### src/rtl/qos_stream_if.sv
// Stream-merge bus: STREAM_COUNT packed input streams plus one merged output stream.
// 'master' is the sources/sink side, 'slave' is the arbiter side.
interface qos_stream_if #(
  parameter int STREAM_COUNT = 4,
  parameter int T_DATA_WIDTH = 8,
  parameter int T_QOS_WIDTH  = 4,
  parameter int T_ID_WIDTH   = $clog2(STREAM_COUNT)
);
  logic [STREAM_COUNT*T_DATA_WIDTH-1:0] s_data;
  logic [STREAM_COUNT*T_QOS_WIDTH-1:0]  s_qos;
  logic [STREAM_COUNT-1:0]              s_last;
  logic [STREAM_COUNT-1:0]              s_valid;
  logic [STREAM_COUNT-1:0]              s_ready;
  logic [T_DATA_WIDTH-1:0]              m_data;
  logic [T_QOS_WIDTH-1:0]               m_qos;
  logic [T_ID_WIDTH-1:0]                m_id;
  logic                                 m_last;
  logic                                 m_valid;
  logic                                 m_ready;

  modport master (
    output s_data, s_qos, s_last, s_valid, m_ready,
    input  s_ready, m_data, m_qos, m_id, m_last, m_valid
  );
  modport slave (
    input  s_data, s_qos, s_last, s_valid, m_ready,
    output s_ready, m_data, m_qos, m_id, m_last, m_valid
  );
endinterface

### src/rtl/qos_stream_arbiter.sv
// Packet-locked QoS stream arbiter with round-robin tie-break among equal QoS.
// Define AGING_EN to promote streams that lost AGING_LIMIT arbitrations to top QoS.
module qsa_lane #(
  parameter int T_QOS_WIDTH = 4,
  parameter int AGING_LIMIT = 8
) (
  input  logic                   clk,
  input  logic                   nrst,
  input  logic                   valid,
  input  logic                   arb,
  input  logic                   win,
  input  logic [T_QOS_WIDTH-1:0] qos,
  output logic [T_QOS_WIDTH-1:0] eff_qos
);
`ifdef AGING_EN
  localparam int CW = $clog2(AGING_LIMIT + 1);
  logic [CW-1:0] cnt;

  // Losers count up (saturating), the winner clears; idle streams hold.
  always_ff @(posedge clk or negedge nrst) begin
    if (!nrst) cnt <= '0;
    else if (arb && valid) begin
      if (win) cnt <= '0;
      else if (cnt < CW'(AGING_LIMIT)) cnt <= cnt + 1'b1;
    end
  end

  assign eff_qos = (cnt >= CW'(AGING_LIMIT)) ? '1 : qos;
`else
  localparam int unused_lim = AGING_LIMIT;
  logic unused_aging;
  assign unused_aging = ^{clk, nrst, valid, arb, win};
  assign eff_qos = qos;
`endif
endmodule

module qos_stream_arbiter #(
  parameter int STREAM_COUNT = 4,
  parameter int T_DATA_WIDTH = 8,
  parameter int T_QOS_WIDTH  = 4,
  parameter int T_ID_WIDTH   = $clog2(STREAM_COUNT),
  parameter int AGING_LIMIT  = 8
) (
  input logic        clk,
  input logic        nrst,
  qos_stream_if.slave bus
);
  typedef enum logic {IDLE, BUSY} state_t;

  if (STREAM_COUNT < 2 || STREAM_COUNT > 16) begin : g_bad_cfg
    $error("qos_stream_arbiter: STREAM_COUNT must be 2..16");
  end

  state_t state_q, state_d;
  logic [T_ID_WIDTH-1:0]  grant_q, last_grant_q, win_idx, idx;
  logic [T_ID_WIDTH:0]    sum;
  logic [T_QOS_WIDTH-1:0] m_qos_q, best;
  logic                   win_found, arb_en;

  logic [STREAM_COUNT-1:0][T_DATA_WIDTH-1:0] data_a;
  logic [STREAM_COUNT-1:0][T_QOS_WIDTH-1:0]  qos_a, eff_qos;

  assign data_a = bus.s_data;
  assign qos_a  = bus.s_qos;
  assign arb_en = (state_q == IDLE) && win_found;

  for (genvar i = 0; i < STREAM_COUNT; i++) begin : g_lane
    qsa_lane #(.T_QOS_WIDTH(T_QOS_WIDTH), .AGING_LIMIT(AGING_LIMIT)) u_lane (
      .clk     (clk),
      .nrst    (nrst),
      .valid   (bus.s_valid[i]),
      .arb     (arb_en),
      .win     (win_idx == T_ID_WIDTH'(i)),
      .qos     (qos_a[i]),
      .eff_qos (eff_qos[i])
    );
  end

  // Scan in round-robin order from last_grant+1; strict '>' keeps the first of equal QoS.
  always_comb begin
    win_found = 1'b0;
    win_idx   = '0;
    best      = '0;
    sum       = '0;
    idx       = '0;
    for (int k = 1; k <= STREAM_COUNT; k++) begin
      sum = {1'b0, last_grant_q} + (T_ID_WIDTH+1)'(k);
      if (sum >= (T_ID_WIDTH+1)'(STREAM_COUNT)) sum = sum - (T_ID_WIDTH+1)'(STREAM_COUNT);
      idx = sum[T_ID_WIDTH-1:0];
      if (bus.s_valid[idx] && (!win_found || eff_qos[idx] > best)) begin
        win_found = 1'b1;
        win_idx   = idx;
        best      = eff_qos[idx];
      end
    end
  end

  always_comb begin
    state_d     = state_q;
    bus.s_ready = '0;
    bus.m_valid = 1'b0;
    bus.m_data  = '0;
    bus.m_last  = 1'b0;
    bus.m_id    = '0;
    case (state_q)
      IDLE: if (win_found) state_d = BUSY;
      BUSY: begin
        bus.m_valid          = bus.s_valid[grant_q];
        bus.m_data           = data_a[grant_q];
        bus.m_last           = bus.s_last[grant_q];
        bus.m_id             = grant_q;
        bus.s_ready[grant_q] = bus.m_ready;
        if (bus.s_valid[grant_q] && bus.m_ready && bus.s_last[grant_q]) state_d = IDLE;
      end
      default: state_d = IDLE;
    endcase
  end

  always_ff @(posedge clk or negedge nrst) begin
    if (!nrst) begin
      state_q      <= IDLE;
      grant_q      <= '0;
      last_grant_q <= T_ID_WIDTH'(STREAM_COUNT - 1);
      m_qos_q      <= '0;
    end else begin
      state_q <= state_d;
      if (arb_en) begin
        grant_q      <= win_idx;
        last_grant_q <= win_idx;
        m_qos_q      <= qos_a[win_idx];
      end
    end
  end

  assign bus.m_qos = m_qos_q;
endmodule

### src/flat_wrapper.sv
// flat-port wrapper written by rule: the top's interface ports become plain ports
module qos_stream_arbiter_flat 
#(
  parameter int STREAM_COUNT = 4,
  parameter int T_DATA_WIDTH = 8,
  parameter int T_QOS_WIDTH  = 4,
  parameter int T_ID_WIDTH   = $clog2(STREAM_COUNT),
  parameter int AGING_LIMIT  = 8
)
  (clk, nrst, bus_s_data, bus_s_qos, bus_s_last, bus_s_valid, bus_m_ready, bus_s_ready, bus_m_data, bus_m_qos, bus_m_id, bus_m_last, bus_m_valid);
  qos_stream_if #(.STREAM_COUNT(STREAM_COUNT), .T_DATA_WIDTH(T_DATA_WIDTH), .T_QOS_WIDTH(T_QOS_WIDTH), .T_ID_WIDTH(T_ID_WIDTH)) bus_i ();
  input logic clk;
  input logic nrst;
  input wire logic [$bits(bus_i.s_data)-1:0] bus_s_data;
  input wire logic [$bits(bus_i.s_qos)-1:0] bus_s_qos;
  input wire logic [$bits(bus_i.s_last)-1:0] bus_s_last;
  input wire logic [$bits(bus_i.s_valid)-1:0] bus_s_valid;
  input wire logic [$bits(bus_i.m_ready)-1:0] bus_m_ready;
  output wire logic [$bits(bus_i.s_ready)-1:0] bus_s_ready;
  output wire logic [$bits(bus_i.m_data)-1:0] bus_m_data;
  output wire logic [$bits(bus_i.m_qos)-1:0] bus_m_qos;
  output wire logic [$bits(bus_i.m_id)-1:0] bus_m_id;
  output wire logic [$bits(bus_i.m_last)-1:0] bus_m_last;
  output wire logic [$bits(bus_i.m_valid)-1:0] bus_m_valid;
  assign bus_i.s_data = bus_s_data;
  assign bus_i.s_qos = bus_s_qos;
  assign bus_i.s_last = bus_s_last;
  assign bus_i.s_valid = bus_s_valid;
  assign bus_i.m_ready = bus_m_ready;
  assign bus_s_ready = bus_i.s_ready;
  assign bus_m_data = bus_i.m_data;
  assign bus_m_qos = bus_i.m_qos;
  assign bus_m_id = bus_i.m_id;
  assign bus_m_last = bus_i.m_last;
  assign bus_m_valid = bus_i.m_valid;
  qos_stream_arbiter #(.STREAM_COUNT(STREAM_COUNT), .T_DATA_WIDTH(T_DATA_WIDTH), .T_QOS_WIDTH(T_QOS_WIDTH), .T_ID_WIDTH(T_ID_WIDTH), .AGING_LIMIT(AGING_LIMIT)) u_core (.clk(clk), .nrst(nrst), .bus(bus_i));
endmodule
### config.mk
export PLATFORM = asap7
export DESIGN_NAME = qos_stream_arbiter_flat
export DESIGN_NICKNAME = d
export VERILOG_FILES = /design/src/rtl/qos_stream_if.sv /design/src/rtl/qos_stream_arbiter.sv /design/src/flat_wrapper.sv
export SDC_FILE = /design/constraint.sdc
export NUM_CORES = 1
export LEC_CHECK = 0
export BUFFER_PORTS_ARGS = -buffer_cell BUFx2_ASAP7_75t_R
export CORE_ASPECT_RATIO = 1.2
export CORE_MARGIN = 1
export CORE_UTILIZATION = 25
export CORNER = BC
export DETAILED_ROUTE_END_ITERATION = 8
export PLACE_DENSITY = 0.44
export SLEW_MARGIN = 20
export SYNTH_ARGS = -nofsm -noshare
export SYNTH_HDL_FRONTEND = slang
export SYNTH_SLANG_ARGS = --single-unit
### constraint.sdc
# times in ps, capacitances in fF
create_clock -name clk -period 480 [get_ports clk]
set_clock_uncertainty 15 [all_clocks]
set_input_delay 24 -clock clk [delete_from_list [all_inputs] [get_ports clk]]
set_output_delay 24 -clock clk [all_outputs]
set_load 0.5 [all_outputs]
==> flow_summary.yaml, run 1 <==
timing:
  relSlewSlack_pct: 53.5
  rsz0062_at_grt: "true"
  final_hold_viol_count: 0
  setup-tns-final_ps: 0
  setup-violations-final: 0
  fin_crit_sh_pct: 98.3
  drv_slew: 0
  min_period_ps: 472
  tightest_slew_ps: 149
  worst_slack_ps: 7.94
  fmax_mhz: 2120
synthesis:
  netlist_area_um2: 37.2
  ys_top_cells_by_area: "OA211x2, AO21x1, DFFASRHQNx1, NAND2x1, AND2x2"
  async_flop_share_pct: 100
  synth_fa_ha_area_share_pct: 0.353
  ys.flop_type: "DFFASRHQNx1"
  synth_compound_area_share_pct: 50.1
  synth_comb_area_leader: "compound AO/OA/AOI/OAI gates"
  synth.most_common_cell: "OA211x2"
  synth_top_area_share_pct: 12.9
  synthDistinctLibCells: 37
  ys_ff_latch: 9
  yosys.area_share.xor_xnor_pct: 0
  synth_area_per_cell_um2: 0.109
  synth_warnings: 1
  synthSimpleGateAreaFrac_pct: 30.9
  synth_cells: 342
  seq_area_frac_synth_pct: 9.17
  synth_commonest_cells: "OA211x2, AO21x1, INVx1"
  synth_top_area_cell: "OA211x2"
final_layout:
  final_cell_area_um2: 47.6
  layout.cells.non_filler: 535
  insertedDiodeCount: 0
  final_nets: 497
  final_layout_size_suffix_gt1_share_pct: 53.5
  syn_to_final_growth_pct: 27.9
  fillers: 765
detailed_routing:
  drtAntennaViolNets: 0
  first_pass_iters: 3
  viasPerCell: 6.71
  drtIter0Drc: 52
  m3WireLength_um: 592
  drt-total-wl_um: 1160
  wl_m4_um: 78
  vias: 3592
  maxUsedRoutingLayer: "M5"
  avgRoutedWirePerCell_um: 2.16
  drc: 0
  m2Wirelength_um: 447
worst_hold_path:
  hp-class: "in2async"
global_route:
  grt_max_degree: 29
  gr-total-overflow: 0
  grt_first_pass_wirelength_um: 1750
  grt_pass1_vias: 3292
  grt.total_usage_pct: 6.71
place:
  dpl_cell_area_um2: 45.3
  placed_cells: 514
  port_buffers: 78
  dpl.hpwl_um: 930
  dp_slack_ps: -2.74
  gp_congestion: 0.544
die:
  boundaryPins: 79
  die_width_um: 13.1
  start_util_pct: 25.4
  core_um2: 146
  dieArea_um2: 202
  row_count: 49
  die_h_um: 15.4
cts:
  htreeDepth: 1
  path_clk_slew_ps: 11
  cts_buffers: 3
  root_buffer: "BUFx4"
  clk_latency_ps: 35
  cts_tree: "done"
  cts_sinks: 9
  clk_path_buf_depth: 2
setup_path:
  critical_path_class: "reg2reg"
  rr_startpoint: "u_core.last_grant_q[1]"
  startpoint_type: "flop"
  worst_setup_path_end_kind: "flop"
  required_ps: 495
  crit_fanout: 6
  cp.arrival_ps: 487
  cp-startpoint: "u_core.last_grant_q[1]"
outcome:
  status: "finished, final reports clean"
job:
  drv_cap: 0
==> registers in the layout, summed over array words and instances, names as in the netlist <==
signal,flops
u_core.bus.m_qos,4
u_core.grant_q,2
u_core.last_grant_q,2
u_core.state_q,1
==> final timing paths <==
check	cells after the start	to	slack (ps)
worst max-delay path	19	u_core.bus.m_qos[1]	8
worst min-delay path	4	u_core.grant_q[0]	8
worst max register to register	19	u_core.bus.m_qos[1]	8
worst min register to register	3	u_core.bus.m_qos[0]	54
max in group asynchronous	4	u_core.last_grant_q[1]	420
min in group clk	3	u_core.bus.m_qos[3]	14
==> area by class of cell <==
class / instances / area (um2) / share of cell area [%]
multi-input combinational: 281 / 30.9 / 64.9
inverter: 31 / 1.41 / 2.97
tap: 98 / 2.86 / 6.01
sequential: 9 / 3.41 / 7.17
timing repair buffer: 103 / 8.25 / 17.3
clock buffer: 4 / 0.379 / 0.797
tie: 9 / 0.394 / 0.827
==> cells in the final DEF (no fill, tap or decap), types with 2 or more instances in the layout <==
cell,count
TIEHIx1,9
DFFASRHQNx1,9
OR3x1,8
OR2x2,12
BUFx4,3
AND2x2,27
OR4x1,10
AO211x2,5
AOI21x1,17
AND4x1,4
AOI211x1,6
OA221x2,2
BUFx2,83
INVx3,2
OA211x2,43
OAI21x1,12
OA31x2,6
AO31x2,2
NOR2x1,15
NAND2x1,27
AO21x2,3
BUFx6f,7
INVx1,29
AO221x1,2
BUFx3,13
AO21x1,38
OA21x2,17
AND3x1,10
NAND3x1,3
==> routing by layer <==
layer	GRT usage, %	up-vias
M5	1.60	0
M4	0.946	28
M6	0	0
M2	14.6	1943
M1	-	1441
M3	15.0	180
M7	0	-
==> worst max-delay path: stages, from the launching register on <==
cell and delay, ps:
DFFASRHQNx1 51, BUFx6f 20, BUFx6f 14, NAND2x1 8, OA211x2 29, AO21x1 18, AO221x1 27, AO21x2 23
BUFx6f 15, AO21x1 19, AND3x1 18, OR4x1 33, AND4x1 15, AO221x1 25, AO21x1 20, BUFx3 15
OA211x2 32, OR4x1 27, OA21x2 13, OA211x2 21
==> logic make-up (layout without fill, tap and decap cells) <==
family,after synthesis,count (layout)
compound gates,154,156
fa+ha+maj,1,1
buf+inv,54,138
flops,9,9
other cells,1,9
simple gates,123,124
==> per-stage QoR <==
stage	utilization, %	hold WS [ps]
detailed placement	30.9	13.8
floorplan	-	-16.8
global route	32.5	9.86
global placement	30.9	13.9
CTS	31.6	8.64
finish	32.5	8.00
==> timing repair <==
item	4_1_cts	5_1_grt
pin swaps	2	9
endpoints found under the hold margin	9	0
gates resized for setup	2	7
setup buffers	1	8
hold buffers	3	0
endpoints found under the setup margin	4	6
gates cloned	3	2
Power of run 1 is left out: the tool's default activity adds up to more than one toggle a clock period on the data nets, which glitch-free logic cannot reach.
==> inputs of run 2 (changes only) <==
==> constraint.sdc (replaced) <==
# times in ps, capacitances in fF
create_clock -name clk -period 480 [get_ports clk]
set_clock_uncertainty 15 [all_clocks]
set_input_delay 24 -clock clk [delete_from_list [all_inputs] [get_ports clk]]
set_output_delay 24 -clock clk [all_outputs]
set_load 10 [all_outputs]
==> flow_summary.yaml, run 2 (synthesized netlist as in run 1, its figures left out) <==
outcome:
  status: "finished, final reports clean"
setup_path:
  slowest_delay_ps: 55
  startpoint_type: "flop"
  critical_path_class: "reg2reg"
  cp.arrival_ps: 487
  critical_path.slowest_cell: "DFFASRHQNx1"
  path_cells: "BUFx10 -> BUFx12f -> NAND2x1 -> OA211x2 -> AO21x2 -> MAJx2 -> AO21x2 -> BUFx6f -> AO21x1 -> AND3x2 -> OR4x1 -> AND4x1 -> AO221x1 -> AO21x2 -> OA211x2 -> OR3x2 -> AO211x2 -> OA211x2"
  crit_fanout: 6
  worst_setup_path_end_kind: "flop"
  required_ps: 495
final_layout:
  syn_to_final_growth_pct: 29.0
  final_cell_area_um2: 48.0
  fillers: 772
  insertedDiodeCount: 0
  final_common_cell: "BUFx2"
  largest_reg_flops: 4
  fin_util_pct: 32.8
  final_nets: 500
  final_layout_size_suffix_gt1_share_pct: 54.3
  final_cell_mix: "BUFx2, OA211x2, AO21x1, INVx1, NAND2x1"
timing:
  min_period_ps: 472
  setup-tns-final_ps: 0
  fmax_mhz: 2120
  drv_slew: 0
  relSlewSlack_pct: 53.1
  fin_crit_sh_pct: 98.3
  final_hold_viol_count: 0
  tightest_slew_ps: 150
  setup-violations-final: 0
detailed_routing:
  first_pass_iters: 4
  drt-total-wl_um: 1160
  viasPerCell: 6.94
  avgRoutedWirePerCell_um: 2.16
  drtAntennaViolNets: 0
  drc: 0
  vias: 3732
  drtIter0Drc: 61
die:
  row_count: 49
  start_util_pct: 25.4
  dieArea_um2: 202
  die_h_um: 15.4
  boundaryPins: 79
  core_um2: 146
  die_width_um: 13.1
place:
  dpl.hpwl_um: 920
  dpl_cell_area_um2: 45.4
  port_buffers: 78
  gp_congestion: 0.542
cts:
  clk_path_buf_depth: 2
  clk_latency_ps: 35
  path_clk_slew_ps: 10
  cts_sinks: 9
  cts_tree: "done"
  cts_buffers: 3
  root_buffer: "BUFx4"
  htreeDepth: 1
global_route:
  grt_max_degree: 34
  gr-total-overflow: 0
  grt_first_pass_wirelength_um: 1700
  grt_pass1_vias: 3255
  grt.total_usage_pct: 6.52
worst_hold_path:
  hp-class: "in2async"
job:
  drv_cap: 0
## run 2: cell type report
cell class	instances	area [um2]	area share (%)
flip-flops and latches	9	3.41	7.11
tie cells	9	0.394	0.820
well taps	98	2.86	5.95
repair buffers	106	8.65	18.0
inverters	31	1.43	2.98
multi-input cells	281	30.9	64.3
clock buffers	4	0.379	0.790
## run 2: worst paths after layout
check / from / endpoint / slack, ps / depth (start not counted)
min in group clk: bus_s_qos[2] / u_core.bus.m_qos[2] / 13 / 3
setup / recovery: u_core.last_grant_q[1] / u_core.bus.m_qos[3] / 8 / 18
hold reg to reg: u_core.bus.m_qos[3] / u_core.bus.m_qos[3] / 54 / 3
setup reg to reg: u_core.last_grant_q[1] / u_core.bus.m_qos[3] / 8 / 18
hold / removal: nrst / u_core.bus.m_qos[2] / 8 / 4
max in group asynchronous: nrst / u_core.last_grant_q[0] / 418 / 4
## run 2: per-stage QoR
step	setup WS, ps	hold slack, ps	cells
2_1_floorplan	12.9	-16.8	350
3_3_place_gp	-2.64	13.9	515
3_5_place_dp	-4.70	13.9	515
4_1_cts	0.344	8.71	524
5_1_grt	-0.445	10.6	538
6_report	8.22	8.47	538
## run 2: what timing repair did
item | 4_1_cts | 5_1_grt
setup buffers | 0 | 9
endpoints found under the hold margin | 9 | 0
cloned | 2 | 5
hold buffers | 3 | 0
pin swaps | 1 | 11
gates resized for setup | 4 | 9
setup endpoints to repair | 4 | 6
## run 2: worst max-delay path, delay by kind of cell (launching register included)
kind                     cells  cell delay, ps
AO/OA/AOI/OAI                9             208
AND/OR/NAND/NOR              5             104
buffers and inverters        3              55
flip-flops                   1              55
adder cells (fa/ha/maj)      1              22
## run 2: routing by layer
layer  routed length, um  global-route usage [%]  part of all wire [%]
M2                   450                    14.3                    39
M3                   591                    14.2                    51
M4                    85                   0.926                   7.3
M5                    37                    1.81                   3.2
M6                     0                       0                     0
M7                     0                       0                     0
Power of run 2 is left out for the same reason.
